--- src/rtl/tree_path_encoder.sv ---
// tree_path_encoder
//   Serialises "write payload at node path P" requests into an OPEN / CLOSE /
//   DATA token stream. The currently open path is kept as a stack. Each request
//   emits only the difference between that stack and the requested path:
//   first the divergent levels are closed, then the new levels are opened,
//   and finally the payload is sent.
//
// Ports
//   clk, rst_n       clock and asynchronous active-low reset
//   req_valid/ready  request handshake (ready only while idle)
//   req_path         node id per level, level 0 at the LSBs, 0 = null node
//   req_data         payload for the deepest node of req_path
//   tok_valid/ready  token handshake
//   tok_kind         0=OPEN 1=CLOSE 2=DATA
//   tok_id           field id of the token's node
//   tok_data         payload on DATA tokens, 0 otherwise
//   cur_depth        number of currently open levels
//   flush            (only with TREE_ENC_FLUSH_EN) close every open level
//
// Build option
//   TREE_ENC_FLUSH_EN  adds the flush input. Without it, a request whose
//                      level-0 node is null has the same effect.
//
// state   | meaning
// --------+-------------------------------------------------------------
// S_IDLE  | waiting for a request; req_ready high unless flush is seen
// S_CLOSE | closing stack levels cur_depth-1 down to the common prefix
// S_OPEN  | opening requested levels from cur_depth up to rd-1
// S_DATA  | sending the payload token for the deepest requested node
module tree_path_encoder #(
  parameter int NUM_LEVELS = 2,
  parameter int NODE_W     = 2,
  parameter int ID_W       = 5,
  parameter int DATA_W     = 32,
  parameter int NUM_NODES  = 3,
  parameter logic [NUM_NODES*ID_W-1:0] FIELD_ID_TABLE = {5'd4, 5'd1, 5'd0},
  localparam int DEPTH_W   = $clog2(NUM_LEVELS + 1)
) (
  input  logic                         clk,
  input  logic                         rst_n,
`ifdef TREE_ENC_FLUSH_EN
  input  logic                         flush,
`endif
  input  logic                         req_valid,
  output logic                         req_ready,
  input  logic [NUM_LEVELS*NODE_W-1:0] req_path,
  input  logic [DATA_W-1:0]            req_data,
  output logic                         tok_valid,
  input  logic                         tok_ready,
  output logic [1:0]                   tok_kind,
  output logic [ID_W-1:0]              tok_id,
  output logic [DATA_W-1:0]            tok_data,
  output logic [DEPTH_W-1:0]           cur_depth
);

  localparam int LVL_W = (NUM_LEVELS > 1) ? $clog2(NUM_LEVELS) : 1;

  localparam logic [1:0] KIND_OPEN  = 2'd0;
  localparam logic [1:0] KIND_CLOSE = 2'd1;
  localparam logic [1:0] KIND_DATA  = 2'd2;

  typedef enum logic [1:0] {S_IDLE, S_CLOSE, S_OPEN, S_DATA} state_t;

  state_t state, state_nxt;

  logic [NODE_W-1:0]  req_node [NUM_LEVELS];
  logic [NODE_W-1:0]  stack    [NUM_LEVELS];
  logic [NODE_W-1:0]  lat_path [NUM_LEVELS];
  logic [DATA_W-1:0]  lat_data;
  logic [DEPTH_W-1:0] lat_rd;
  logic [DEPTH_W-1:0] lat_p;

  logic [DEPTH_W-1:0] req_rd, req_p, acc_rd, acc_p;
  logic               run_rd, run_p;
  logic               flush_req;
  logic               start;
  logic               tok_fire;
  logic [LVL_W-1:0]   close_idx, open_idx, data_idx;

  function automatic logic [ID_W-1:0] field_id(input logic [NODE_W-1:0] node);
    field_id = '0;
    for (int n = 0; n < NUM_NODES; n++) begin
      if (int'(node) == n) field_id = FIELD_ID_TABLE[n*ID_W +: ID_W];
    end
  endfunction

  for (genvar g = 0; g < NUM_LEVELS; g++) begin : g_split
    assign req_node[g] = req_path[g*NODE_W +: NODE_W];
  end

`ifdef TREE_ENC_FLUSH_EN
  assign flush_req = flush;
`else
  assign flush_req = 1'b0;
`endif

  // Request depth stops at the first null node; the common prefix stops at
  // the first level where the open stack and the request disagree.
  always_comb begin
    req_rd = '0;
    req_p  = '0;
    run_rd = 1'b1;
    run_p  = 1'b1;
    for (int i = 0; i < NUM_LEVELS; i++) begin
      if (run_rd && req_node[i] != '0) req_rd = DEPTH_W'(i + 1);
      else                             run_rd = 1'b0;
    end
    for (int i = 0; i < NUM_LEVELS; i++) begin
      if (run_p && i < int'(cur_depth) && i < int'(req_rd) && stack[i] == req_node[i])
        req_p = DEPTH_W'(i + 1);
      else
        run_p = 1'b0;
    end
  end

  // A flush behaves like an empty request with no shared prefix.
  assign acc_rd   = flush_req ? '0 : req_rd;
  assign acc_p    = flush_req ? '0 : req_p;
  assign start    = (state == S_IDLE) && (flush_req || req_valid);
  assign tok_fire = tok_valid && tok_ready;

  assign close_idx = LVL_W'(cur_depth - DEPTH_W'(1));
  assign open_idx  = LVL_W'(cur_depth);
  assign data_idx  = LVL_W'(lat_rd - DEPTH_W'(1));

  // State register
  always_ff @(posedge clk or negedge rst_n) begin
    if (!rst_n) state <= S_IDLE;
    else        state <= state_nxt;
  end

  // Next-state logic; empty phases are skipped without an idle cycle.
  always_comb begin
    state_nxt = state;
    case (state)
      S_IDLE: begin
        if (start) begin
          if (cur_depth > acc_p)   state_nxt = S_CLOSE;
          else if (acc_p < acc_rd) state_nxt = S_OPEN;
          else if (acc_rd != '0)   state_nxt = S_DATA;
          else                     state_nxt = S_IDLE;
        end
      end
      S_CLOSE: begin
        if (tok_fire && (cur_depth - DEPTH_W'(1)) == lat_p) begin
          if (lat_p < lat_rd)      state_nxt = S_OPEN;
          else if (lat_rd != '0)   state_nxt = S_DATA;
          else                     state_nxt = S_IDLE;
        end
      end
      S_OPEN: begin
        if (tok_fire && (cur_depth + DEPTH_W'(1)) == lat_rd) state_nxt = S_DATA;
      end
      S_DATA: begin
        if (tok_fire) state_nxt = S_IDLE;
      end
      default: state_nxt = S_IDLE;
    endcase
  end

  // Request latch, open-path stack and depth counter
  always_ff @(posedge clk or negedge rst_n) begin
    if (!rst_n) begin
      for (int i = 0; i < NUM_LEVELS; i++) begin
        stack[i]    <= '0;
        lat_path[i] <= '0;
      end
      lat_data  <= '0;
      lat_rd    <= '0;
      lat_p     <= '0;
      cur_depth <= '0;
    end else begin
      if (start) begin
        for (int i = 0; i < NUM_LEVELS; i++) lat_path[i] <= req_node[i];
        lat_data <= req_data;
        lat_rd   <= acc_rd;
        lat_p    <= acc_p;
      end
      if (state == S_CLOSE && tok_fire) cur_depth <= cur_depth - DEPTH_W'(1);
      if (state == S_OPEN && tok_fire) begin
        stack[open_idx] <= lat_path[open_idx];
        cur_depth       <= cur_depth + DEPTH_W'(1);
      end
    end
  end

  // Outputs depend only on registered state, so they hold under backpressure.
  always_comb begin
    req_ready = 1'b0;
    tok_valid = 1'b0;
    tok_kind  = KIND_OPEN;
    tok_id    = '0;
    tok_data  = '0;
    case (state)
      S_IDLE: begin
        req_ready = !flush_req;
      end
      S_CLOSE: begin
        tok_valid = 1'b1;
        tok_kind  = KIND_CLOSE;
        tok_id    = field_id(stack[close_idx]);
      end
      S_OPEN: begin
        tok_valid = 1'b1;
        tok_kind  = KIND_OPEN;
        tok_id    = field_id(lat_path[open_idx]);
      end
      S_DATA: begin
        tok_valid = 1'b1;
        tok_kind  = KIND_DATA;
        tok_id    = field_id(lat_path[data_idx]);
        tok_data  = lat_data;
      end
      default: ;
    endcase
  end

endmodule

--- config.mk ---
export PLATFORM = ihp-sg13g2
export DESIGN_NAME = tree_path_encoder
export DESIGN_NICKNAME = d
export VERILOG_FILES = /design/src/rtl/tree_path_encoder.sv
export SDC_FILE = /design/constraint.sdc
export NUM_CORES = 1
export LEC_CHECK = 0
export BUFFER_PORTS_ARGS = -buffer_cell sg13g2_buf_2
export CORE_ASPECT_RATIO = 1.25
export CORE_UTILIZATION = 54
export CTS_BUF_LIST = sg13g2_buf_8
export DETAILED_ROUTE_END_ITERATION = 7
export GPL_TIMING_DRIVEN = 0
export PLACE_DENSITY_LB_ADDON = 0.1
export REMOVE_ABC_BUFFERS = 1
export SLEW_MARGIN = 30
export SYNTH_ARGS = -nofsm -noshare
export SYNTH_HDL_FRONTEND = slang
export SYNTH_SLANG_ARGS = --single-unit
--- constraint.sdc ---
create_clock -name clk -period 1.1 [get_ports clk]
set_input_delay 0 -clock clk [delete_from_list [all_inputs] [get_ports clk]]
set_output_delay 0 -clock clk [all_outputs]
set_load 0.02 [all_outputs]
After elaboration in Yosys (flattened, before gate mapping) --
Cells that the tools add are included.
Storage, ports and cells: output and inout bits 43, word-level logic and storage cells 105, input bits 40, bits in registers 48
Operators by class: equal/unequal tests 17, bitwise operators 3, magnitude comparators 11, add/subtract/negate cells 3, reduce and logical (&&, ||, !) cells 21, multiplexer cells 41
Operators by type and width (count):
- $mux 2 | 23
- $mux 32 | 1
- $eq 2x2->1 const B | 8
- $mux 5 | 3
- $pmux 5 s3 | 1
- $logic_and 1x1->1 | 13
- $reduce_bool 2->1 | 5
- $mux 1 | 9
- $eq 2x2->1 | 4
- $lt 1x2->1 const A | 4
- $ne 2x2->1 const B | 4
- $pmux 2 s4 | 1
- $ge 2x2->1 const B | 3
- $not 1->2 | 3
- $bwmux 4 | 1
- $lt 2x2->1 | 2
- $pmux 2 s2 | 1
- $reduce_and 4->1 | 1
- $reduce_or 3->1 | 1
- $add 2x1->2 const B | 1
- $demux 2 s1 | 1
- $eq 2x1->1 const B | 1
- $gt 2x2->1 | 1
- $logic_not 2->1 | 1
- other kinds (3) | 3

Depth between registers and ports, before layout --
Gate-level depths: netlist of the first run.
depth after elaboration 17, depth in mapped cells 8, gate-level depth less buffers 5

Worst setup path before layout of the first run --
OpenSTA, ideal clock, no wires.
kind reg2reg, start register state[0], end register lat_path[0] (netlist name), setup slack 0.146 ns, arrival time 0.832 ns, buffers on the path 3, clock period less this slack 0.954 ns, cell stages (with the launch flop) 8, setup time 0.122 ns, required time 0.978 ns, path through dfrbpq_1 or2_1 buf_4 inv_4 nand2_2 buf_8 buf_16 mux2_1
Between the ends: word-level cells in the longest chain between the ends 2
Ends and longest elaborated chain:
- start, declared | line 64 | state_t state, state_nxt;
- start signal, assigned | line 129 | else state <= state_nxt;
- $logic_not 2->1 | line 119 | assign start = (state == S_IDLE) && (flush_req || req_valid);
- $logic_and 1x1->1 | line 119
- end signal, assigned by index | line 166 | lat_path[i] <= '0;
- end, declared | line 68 | logic [NODE_W-1:0] lat_path [NUM_LEVELS];
Every way passes these cells. A chain may end at the register's enable or synchronous reset.

Worst setup path after layout of the first run --
start register state[1], end register lat_rd[0]
Between the ends: word-level cells in the longest chain between the ends 2
Ends and longest elaborated chain:
- $logic_not 2->1 | line 119
- $logic_and 1x1->1 | line 119
- end signal, assigned | line 176 | lat_rd <= acc_rd;
- end, declared | line 70 | logic [DEPTH_W-1:0] lat_rd;
Every way passes these cells.

==> flow_summary.toml, run 1 <==
[grt]
grt_pass1_vias = 2039
grt_pass1_wl_um = 13800
overflow = 0
grt_max_degree = 9
gr-usage-all-layers = 0.0773
grt_antenna_before_repair = 0

[clock_tree]
root_buffer = "buf_8"
cts_hold_buf = 0
clkTransAtPathRegs_ns = 0.03
cts_buffers = 9
clk_latency_ns = 0.17
tritoncts = "done"
h-tree-depth = 3
clock-sinks = 48
clk_path_buf_depth = 2

[cells_and_area]
mostFrequentLayoutCell = "buf_2"
syn_to_final_growth_pct = 22.0
nets = 381
drive_gt1_frac = 0.336
fill_cells = 414
final_cells = 339
post-route-util = 0.675
final_cell_mix = "buf_2 (81), mux2_1 (45), dfrbpq_1 (45)"
diodes = 0

[yosys]
ys_seq_elements = 48
syn_inst = 231
yosysTopAreaCellShare = 0.504
synth_top_area_cell = "dfrbpq_1"
avgSynthCellArea_um2 = 20.2
yosys-top-cells-area = "dfrbpq_1 (50%), mux2_1 (18%), and2_1 (7.0%)"
synth_top_flop_cell = "dfrbpq_1"
yosysUniqueCellTypes = 30
ys_seq_area_frac = 0.504
netlist_area_um2 = 4660
yosys_warnings = 1

[critical_path]
endpoint_kind = "flip-flop"
critPathKind = "flip-flop to flip-flop"
crit_arrival_ns = 1.14
critPathRequiredTime_ns = 1.16
critPathMaxFanout = 7
startpoint_type = "flip-flop"

[routing]
final_antenna_net_count = 0
wl_um = 8880
first_pass_iters = 4
drtIter0Drc = 97
viasPerCell = 5.63
wl_per_cell_um = 26.2
drc_errors = 0
vias = 1907

[timing]
whs_ns = 0.0195
min_period_ns = 1.08
tightest_slew_ns = 0.229
rsz0062_at_grt = "true"
drv_fanout = 0
max_freq_mhz = 924
finalHoldViolCount = 0
worst_slack_ns = 0.0181
maxSlewViolCount = 0
relSlewSlack = 0.909
post-route-period-util = 0.984
setup_viol = 0
finClkSkew_ns = 0.00203

[floorplan]
die_area_um2 = 16400
die_h_um = 139
rows = 27
n_tap_cell = 0
design.core.area_um2 = 8430
fp.dieW_um = 118
start_util = 0.553
ios = 83

[min_path]
hp-class = "input pin to flip-flop"

[place]
hpwl_um = 7010
post-place-ws_ns = -0.474
gp_congestion = 0.484
dp.cells = 321
io_buffers = 79

[power_and_ir_drop]
p_leak_nw = 214
p_per_area_nw_per_um2 = 1260
ir_worst_vdd_v = 0.0187

[job]
cap_violations = 0

[status]
outcome = "complete, no violations"
state kept, by name, summed over array words and instances, names as in the netlist:
register / flops
lat_path: 4
lat_p: 2
cur_depth: 2
stack: 4
lat_rd: 2
state: 2
lat_data: 32
cells in the mapped netlist, types with 3 or more instances:
master / n
a21o_1: 3
a21oi_1: 4
a221oi_1: 3
a22oi_1: 4
and2_1: 36
buf_1: 4
buf_16: 4
buf_2: 6
dfrbpq_1: 48
inv_1: 6
mux2_1: 45
nand2_1: 7
nand2b_1: 8
nand3b_1: 4
nor2_1: 7
nor2b_1: 8
nor3_1: 7
o21ai_1: 8
xnor2_1: 5
layer usage:
layer	vias to the layer above	wire length (µm)	track usage
Metal4	0	111	0
Metal1	1032	-	-
Metal3	25	3830	0.116
Metal2	850	4940	0.203
Metal5	-	0	0
metrics by stage:
step	area (µm²)	TNS [ns]	total power (W)
finish	5680	0	0.00717
global route	5680	-0.0871	0.00754
CTS	5530	0	0.00710
detailed placement	5250	-15.94	0.00601
global placement	5070	-22.12	0.00590
floorplan	4350	-11.40	0.00531
timing repair:
| action | CTS | global route |
|---|---|---|
| cloned | 0 | 0 |
| endpoints found under the setup margin | 79 | 35 |
| resized for setup | 22 | 9 |
| setup buffers | 2 | 11 |
| pin swaps | 0 | 4 |
final timing paths:
kind	start	to	slack, ns	depth (start not counted)
setup / recovery	state[1]	lat_rd[0]	0.02	8
hold / removal	req_data[0]	lat_data[0]	0.02	2
setup reg to reg	state[1]	lat_rd[0]	0.02	8
hold reg to reg	lat_data[0]	lat_data[0]	0.31	1
max in group asynchronous	rst_n	lat_data[6]	0.42	4
min in group asynchronous	rst_n	lat_p[1]	0.13	2
area by class of cell:
type | count | area [µm²] | share of cell area
timing repair buffer | 114 | 1100 | 0.194
clock buffer | 9 | 212 | 0.0373
sequential | 48 | 2360 | 0.415
multi-input combinational | 158 | 1950 | 0.342
inverter | 7 | 43.5 | 0.00766
tie | 3 | 21.8 | 0.00383
cell families after synthesis:
group,share of synthesized area
flops,0.504
mux,0.175
xor+xnor,0.0187
compound gates,0.0502
simple gates,0.170
other cells,0.00156
buf+inv,0.0794
report_power, final:
group          total [W]  switching [W]  internal (W)
clock            0.00100       0.000404      0.000600
combinational    0.00224       0.000948       0.00129
sequential       0.00393       0.000397       0.00353
worst max-delay path: stages (launching register included):
cell and delay (ns):
dfrbpq_2 0.19, buf_8 0.08, or2_2 0.15, inv_4 0.03, nand2_2 0.10, buf_8 0.12
buf_16 0.07, nor4_2 0.12, a21o_1 0.09
Power figures use the tool's default switching activity.
==> run 2, diff against run 1 <==
--- a/config.mk
+++ b/config.mk
@@ -6,7 +6,7 @@
 export NUM_CORES = 1
 export LEC_CHECK = 0
 export BUFFER_PORTS_ARGS = -buffer_cell sg13g2_buf_2
-export CORE_ASPECT_RATIO = 1.25
+export CORE_ASPECT_RATIO = 0.75
 export CORE_UTILIZATION = 54
 export CTS_BUF_LIST = sg13g2_buf_8
 export DETAILED_ROUTE_END_ITERATION = 7
==> run 2 against run 1 <==
  * Power about the same
  * Clock skew up 0.0011 ns
  * Non-clock buffer count down 2
  * Worst hold slack about the same
  * Cell area about the same
  * Combinational power about the same
  * Worst setup slack better by 0.015 ns
  * Maximum frequency up 1.4%
  * Sequential power about the same
  * First-iteration DRC count down 32%
  * Sequential share of layout area about the same
  * Die area up 0.16%
  * Critical endpoint unchanged
  * Largest cell class unchanged
==> flow_summary.toml, run 2 (synthesis gave the netlist of run 1 again) <==
[place]
hpwl_um = 6840
io_buffers = 79
gp_congestion = 0.524

[critical_path]
r2r-start = "state[1]"
endpoint_kind = "flip-flop"
reg2reg_depth = 8
critPathMaxFanout = 8
path_cells = "buf_8 -> or2_2 -> inv_4 -> nand2_2 -> buf_8 -> buf_8 -> nor4_2 -> a21o_1"
crit_arrival_ns = 1.12
startpoint_type = "flip-flop"
r2r-end = "lat_rd[0]"
slowest_delay_ns = 0.19
crit_top_cell = "buf_8"
critPathKind = "flip-flop to flip-flop"
slowest_stage = "dfrbpq_2"
rrSetupSlack_ns = 0.03
critPathRequiredTime_ns = 1.16

[cells_and_area]
largest_register = "lat_data"
nets = 379
syn_to_final_growth_pct = 21.9
reg.largest.list = "lat_data x32, lat_path x4, stack x4"
multi_input_area_um2 = 1950
seqCellArea_um2 = 2360
final_cell_mix = "buf_2 (87), mux2_1 (45), dfrbpq_1 (45)"
diodes = 0
mostFrequentLayoutCell = "buf_2"
fill_cells = 374
largest_reg_flops = 32
drive_gt1_frac = 0.359

[power_and_ir_drop]
p_leak_nw = 193
pwr-share-clk = 0.141
p_comb_frac = 0.311
p_per_area_nw_per_um2 = 1260
p_seq_frac = 0.547
p_int_w = 0.00543
ir_worst_vdd_v = 0.00892
p_sw_w = 0.00174
netSwitchingFraction = 0.242
power.total_w = 0.00716

[floorplan]
start_util = 0.579
n_tap_cell = 0
design.core.area_um2 = 8060
fp.dieW_um = 142
die_area_um2 = 16400
die_h_um = 115
ios = 83
rows = 20

[clock_tree]
clk_path_buf_depth = 2
tritoncts = "done"
clk_latency_ns = 0.17
cts_hold_buf = 0
clock-sinks = 48
cts_buffers = 9
h-tree-depth = 3
root_buffer = "buf_8"
clkTransAtPathRegs_ns = 0.03

[grt]
grt_pass1_wl_um = 13700
grt_max_degree = 9
grt_antenna_before_repair = 0
grt_pass1_vias = 2093
overflow = 0
gr-usage-all-layers = 0.0750

[routing]
viasPerCell = 5.58
final_antenna_net_count = 0
vias = 1881
drtIter0Drc = 66
drc_errors = 0
wl_per_cell_um = 26.2
wl_um = 8820
first_pass_iters = 4

[timing]
tightest_slew_ns = 0.241
relSlewSlack = 0.904
min_period_ns = 1.07
setup_viol = 0
finClkSkew_ns = 0.00316
maxSlewViolCount = 0
post-route-period-util = 0.970
tns_ns = 0
finalHoldViolCount = 0
drv_fanout = 0
max_freq_mhz = 937
rsz0062_at_grt = "true"

[job]
cap_violations = 0

[min_path]
holdPathEnd = "lat_data[10]"
min_path_cells = 2
hp-start = "req_data[10]"
hp-class = "input pin to flip-flop"

[status]
outcome = "complete, no violations"
run 2: cell count changes in the layout (fill, tap and decap cells not counted), sizes merged:
| cell | before | now |
|---|---|---|
| buf | 123 | 121 |
run 2: power groups by stage:
stage	Combinational, W	Sequential [W]	Clock, W
floorplan	0.00145	0.00387	0
global placement	0.00192	0.00397	0
detailed placement	0.00208	0.00390	0
CTS	0.00216	0.00392	0.00103
global route	0.00244	0.00402	0.00110
finish	0.00223	0.00392	0.00101
run 2: final cells by class:
type / instances / share of cell area
Sequential cell: 48 / 0.415
Multi-Input combinational cell: 158 / 0.343
Timing Repair Buffer: 112 / 0.193
Clock buffer: 9 / 0.0374
Inverter: 7 / 0.00767
Tie cell: 3 / 0.00383
run 2: worst max-delay path by stage:
stage / startpoint / end / cells after the start
final: state[1] / lat_rd[0] / 8
after global routing: state[1] / lat_rd[0] / 8
after CTS: state[1] / lat_p[0] / 8
after detailed placement: state[1] / lat_data[5] / 7
after global placement: state[1] / lat_p[0] / 5
after floorplan: state[1] / lat_p[0] / 5
run 2: stage by stage:
stage | hold WS, ns | cell area, µm² | worst slack (ns) | cells | util
CTS | 0.00831 | 5570 | 0.00828 | 331 | 0.691
detailed placement | 0.193 | 5260 | -0.224 | 322 | 0.653
global route | 0.00173 | 5680 | -0.0331 | 337 | 0.705
floorplan | 0.0970 | 4350 | -0.346 | 216 | -
global placement | 0.192 | 5070 | -0.563 | 295 | 0.629
finish | 0.0191 | 5680 | 0.0327 | 337 | 0.705
run 2: worst max-delay path, delay by kind of cell, from the launching register on:
family	cells	cell delay (ns)
and+or+nand+nor	3	0.38
DFF	1	0.19
buffers and inverters	4	0.28
AOI/OAI and AO/OA	1	0.09
run 2: timing repair:
| item | 4_1_cts | 5_1_grt |
|---|---|---|
| endpoints found under the setup margin | 65 | 49 |
| pin swaps | 1 | 5 |
| setup buffers | 1 | 6 |
| resized for setup | 25 | 16 |
run 2: layer usage:
layer / vias to the layer above / wire length (µm) / global-route usage
Metal1: 1028 / - / -
Metal5: - / 0 / 0
Metal4: 0 / 54 / 0
Metal3: 17 / 4110 / 0.127
Metal2: 836 / 4660 / 0.177
==> run 3, diff against run 2 <==
--- a/config.mk
+++ b/config.mk
@@ -13,6 +13,7 @@
 export GPL_TIMING_DRIVEN = 0
 export PLACE_DENSITY_LB_ADDON = 0.1
 export REMOVE_ABC_BUFFERS = 1
+export SETUP_SLACK_MARGIN = 0.4
 export SLEW_MARGIN = 30
 export SYNTH_ARGS = -nofsm -noshare
 export SYNTH_HDL_FRONTEND = slang
==> run 3 against run 2 <==
  * Combinational power grew 50%
  * Sequential power is essentially flat
  * Routed wire length grew 15%
  * Clock power is essentially flat
  * Cell count grew 6.8%
  * Core utilization grew 12 points
  * Die area is the same
  * Register-to-register slack is essentially flat
  * Worst setup slack is essentially flat
  * Power grew 16%
  * Maximum frequency is essentially flat
  * Sequential cell count is the same
  * Critical path type unchanged
  * Critical endpoint is now lat_data[29]
  * Largest cell class unchanged
  * Highest routed layer is now Metal5
==> flow_summary.toml, run 3 (synthesis gave the netlist of run 1 again) <==
[timing]
tns_ns = 0
finClkSkew_ns = 0.00346
whs_ns = 0.0181
post-route-period-util = 0.970
tightest_slew_ns = 0.252
finalHoldViolCount = 0
min_period_ns = 1.07
maxSlewViolCount = 0
relSlewSlack = 0.900
setup_viol = 0
worst_slack_ns = 0.0328
drv_fanout = 0
max_freq_mhz = 937
rsz0062_at_grt = "true"

[cells_and_area]
multi_input_area_um2 = 1980
nets = 402
fill_cells = 257
syn_to_final_growth_pct = 43.4
largest_register = "lat_data"
reg.largest.list = "lat_data x32, lat_path x4, stack x4"
largest_reg_flops = 32
drive_gt1_frac = 0.408
final_cells = 360
mostFrequentLayoutCell = "buf_2"
diodes = 0
final_cell_mix = "buf_2 (62), buf_8 (49), mux2_1 (45)"
post-route-util = 0.830
seqCellArea_um2 = 2360

[status]
outcome = "complete, no violations"

[critical_path]
startpoint_type = "flip-flop"
crit_top_cell = "buf_8"
endpoint_kind = "flip-flop"
critPathKind = "flip-flop to flip-flop"
crit_start = "state[1]"
critPathMaxFanout = 8
r2r-start = "state[1]"
slowest_delay_ns = 0.20
path_cells = "buf_8 -> or2_2 -> inv_4 -> nand2_2 -> buf_8 -> buf_2 -> mux2_1"
slowest_stage = "dfrbpq_2"
crit_arrival_ns = 1.12
critPathBufInv = 4
critPathRequiredTime_ns = 1.15
crit_family = "buffers and inverters"

[power_and_ir_drop]
p_leak_nw = 171
p_comb_frac = 0.403
p_per_area_nw_per_um2 = 1240
p_sw_w = 0.00200
netSwitchingFraction = 0.241
p_seq_frac = 0.474
ir_worst_vdd_v = 0.0158
p_int_w = 0.00629
pwr-share-clk = 0.123

[routing]
wl_um = 10100
drtIter0Drc = 103
drc_errors = 0
wl_per_cell_um = 28.2
final_antenna_net_count = 0
viasPerCell = 5.78
vias = 2079
first_pass_iters = 4

[grt]
metal2_usage = 0.201
grt_max_degree = 9
grt_pass1_wl_um = 14900
grt_antenna_before_repair = 0
overflow = 0
grt_use_metal3 = 0.133
grt-busiest-layer = "Metal2"
grt_pass1_vias = 2224
gr-usage-metal4 = 0.000545
gr-usage-all-layers = 0.0821

[clock_tree]
clkTransAtPathRegs_ns = 0.03
clk_path_buf_depth = 2
clock-sinks = 48
root_buffer = "buf_8"
cts_buffers = 9
tritoncts = "done"
h-tree-depth = 3
cts_hold_buf = 0
clk_latency_ns = 0.17

[floorplan]
ios = 83
start_util = 0.579
rows = 20
design.core.area_um2 = 8060
n_tap_cell = 0
die_h_um = 115
die_area_um2 = 16400
fp.dieW_um = 142

[min_path]
hp-start = "req_data[10]"
hp-class = "input pin to flip-flop"

[place]
gp_congestion = 0.524
io_buffers = 79
post-place-ws_ns = -0.224
dp.cells = 322
hpwl_um = 6840

[job]
cap_violations = 0
==> run 3: cell count changes in the layout (fill, tap and decap cells not counted), moves of 3 or more <==
cell,change
and2_1,-5
and2_2,+5
buf_1,+8
buf_16,+8
buf_2,-25
buf_4,-3
buf_8,+35
==> run 3: final timing paths <==
kind / slack, ns / to / cells past startpoint
max: 0.03 / lat_data[29] / 7
min: 0.02 / lat_data[10] / 2
max reg2reg: 0.03 / lat_data[29] / 7
min reg2reg: 0.31 / lat_data[2] / 1
max in group asynchronous: 0.47 / lat_data[21] / 4
min in group asynchronous: 0.28 / stack[3] / 3
==> run 3: power groups by stage <==
stage,sequential [W],clock (W),combinational (W)
global placement,0.00397,0,0.00192
detailed placement,0.00390,0,0.00208
global route,0.00402,0.00109,0.00356
finish,0.00393,0.00102,0.00334
floorplan,0.00387,0,0.00145
CTS,0.00391,0.00103,0.00285
==> run 3: stage by stage <==
stage | cell area (µm²) | total power [W]
detailed placement | 5260 | 0.00599
global placement | 5070 | 0.00589
floorplan | 4350 | 0.00531
finish | 6690 | 0.00829
global route | 6690 | 0.00867
CTS | 6320 | 0.00779
==> run 3: what timing repair did <==
action / 4_1_cts / 5_1_grt
setup buffers: 24 / 5
pin swaps: 18 / 8
resized for setup: 82 / 35
endpoints found under the setup margin: 87 / 87
==> run 3: routing by layer <==
layer,wire length [µm],share of wire,up-vias
Metal1,-,-,1083
Metal2,5480,0.54,952
Metal3,4450,0.44,42
Metal4,205,0.020,2
Metal5,1,0.000099,-
==> run 3: worst reg2reg max path: stages (launching register included) <==
cell and delay [ns]:
dfrbpq_2 0.20, buf_8 0.08, or2_2 0.14, inv_4 0.04, nand2_2 0.09, buf_8 0.11, buf_2 0.13, mux2_1 0.16
==> run 3: area by class of cell <==
type,count,area share
Clock buffer,9,0.0318
Inverter,7,0.00651
Multi-Input combinational cell,158,0.296
Sequential cell,48,0.353
Tie cell,3,0.00326
Timing Repair Buffer,135,0.310
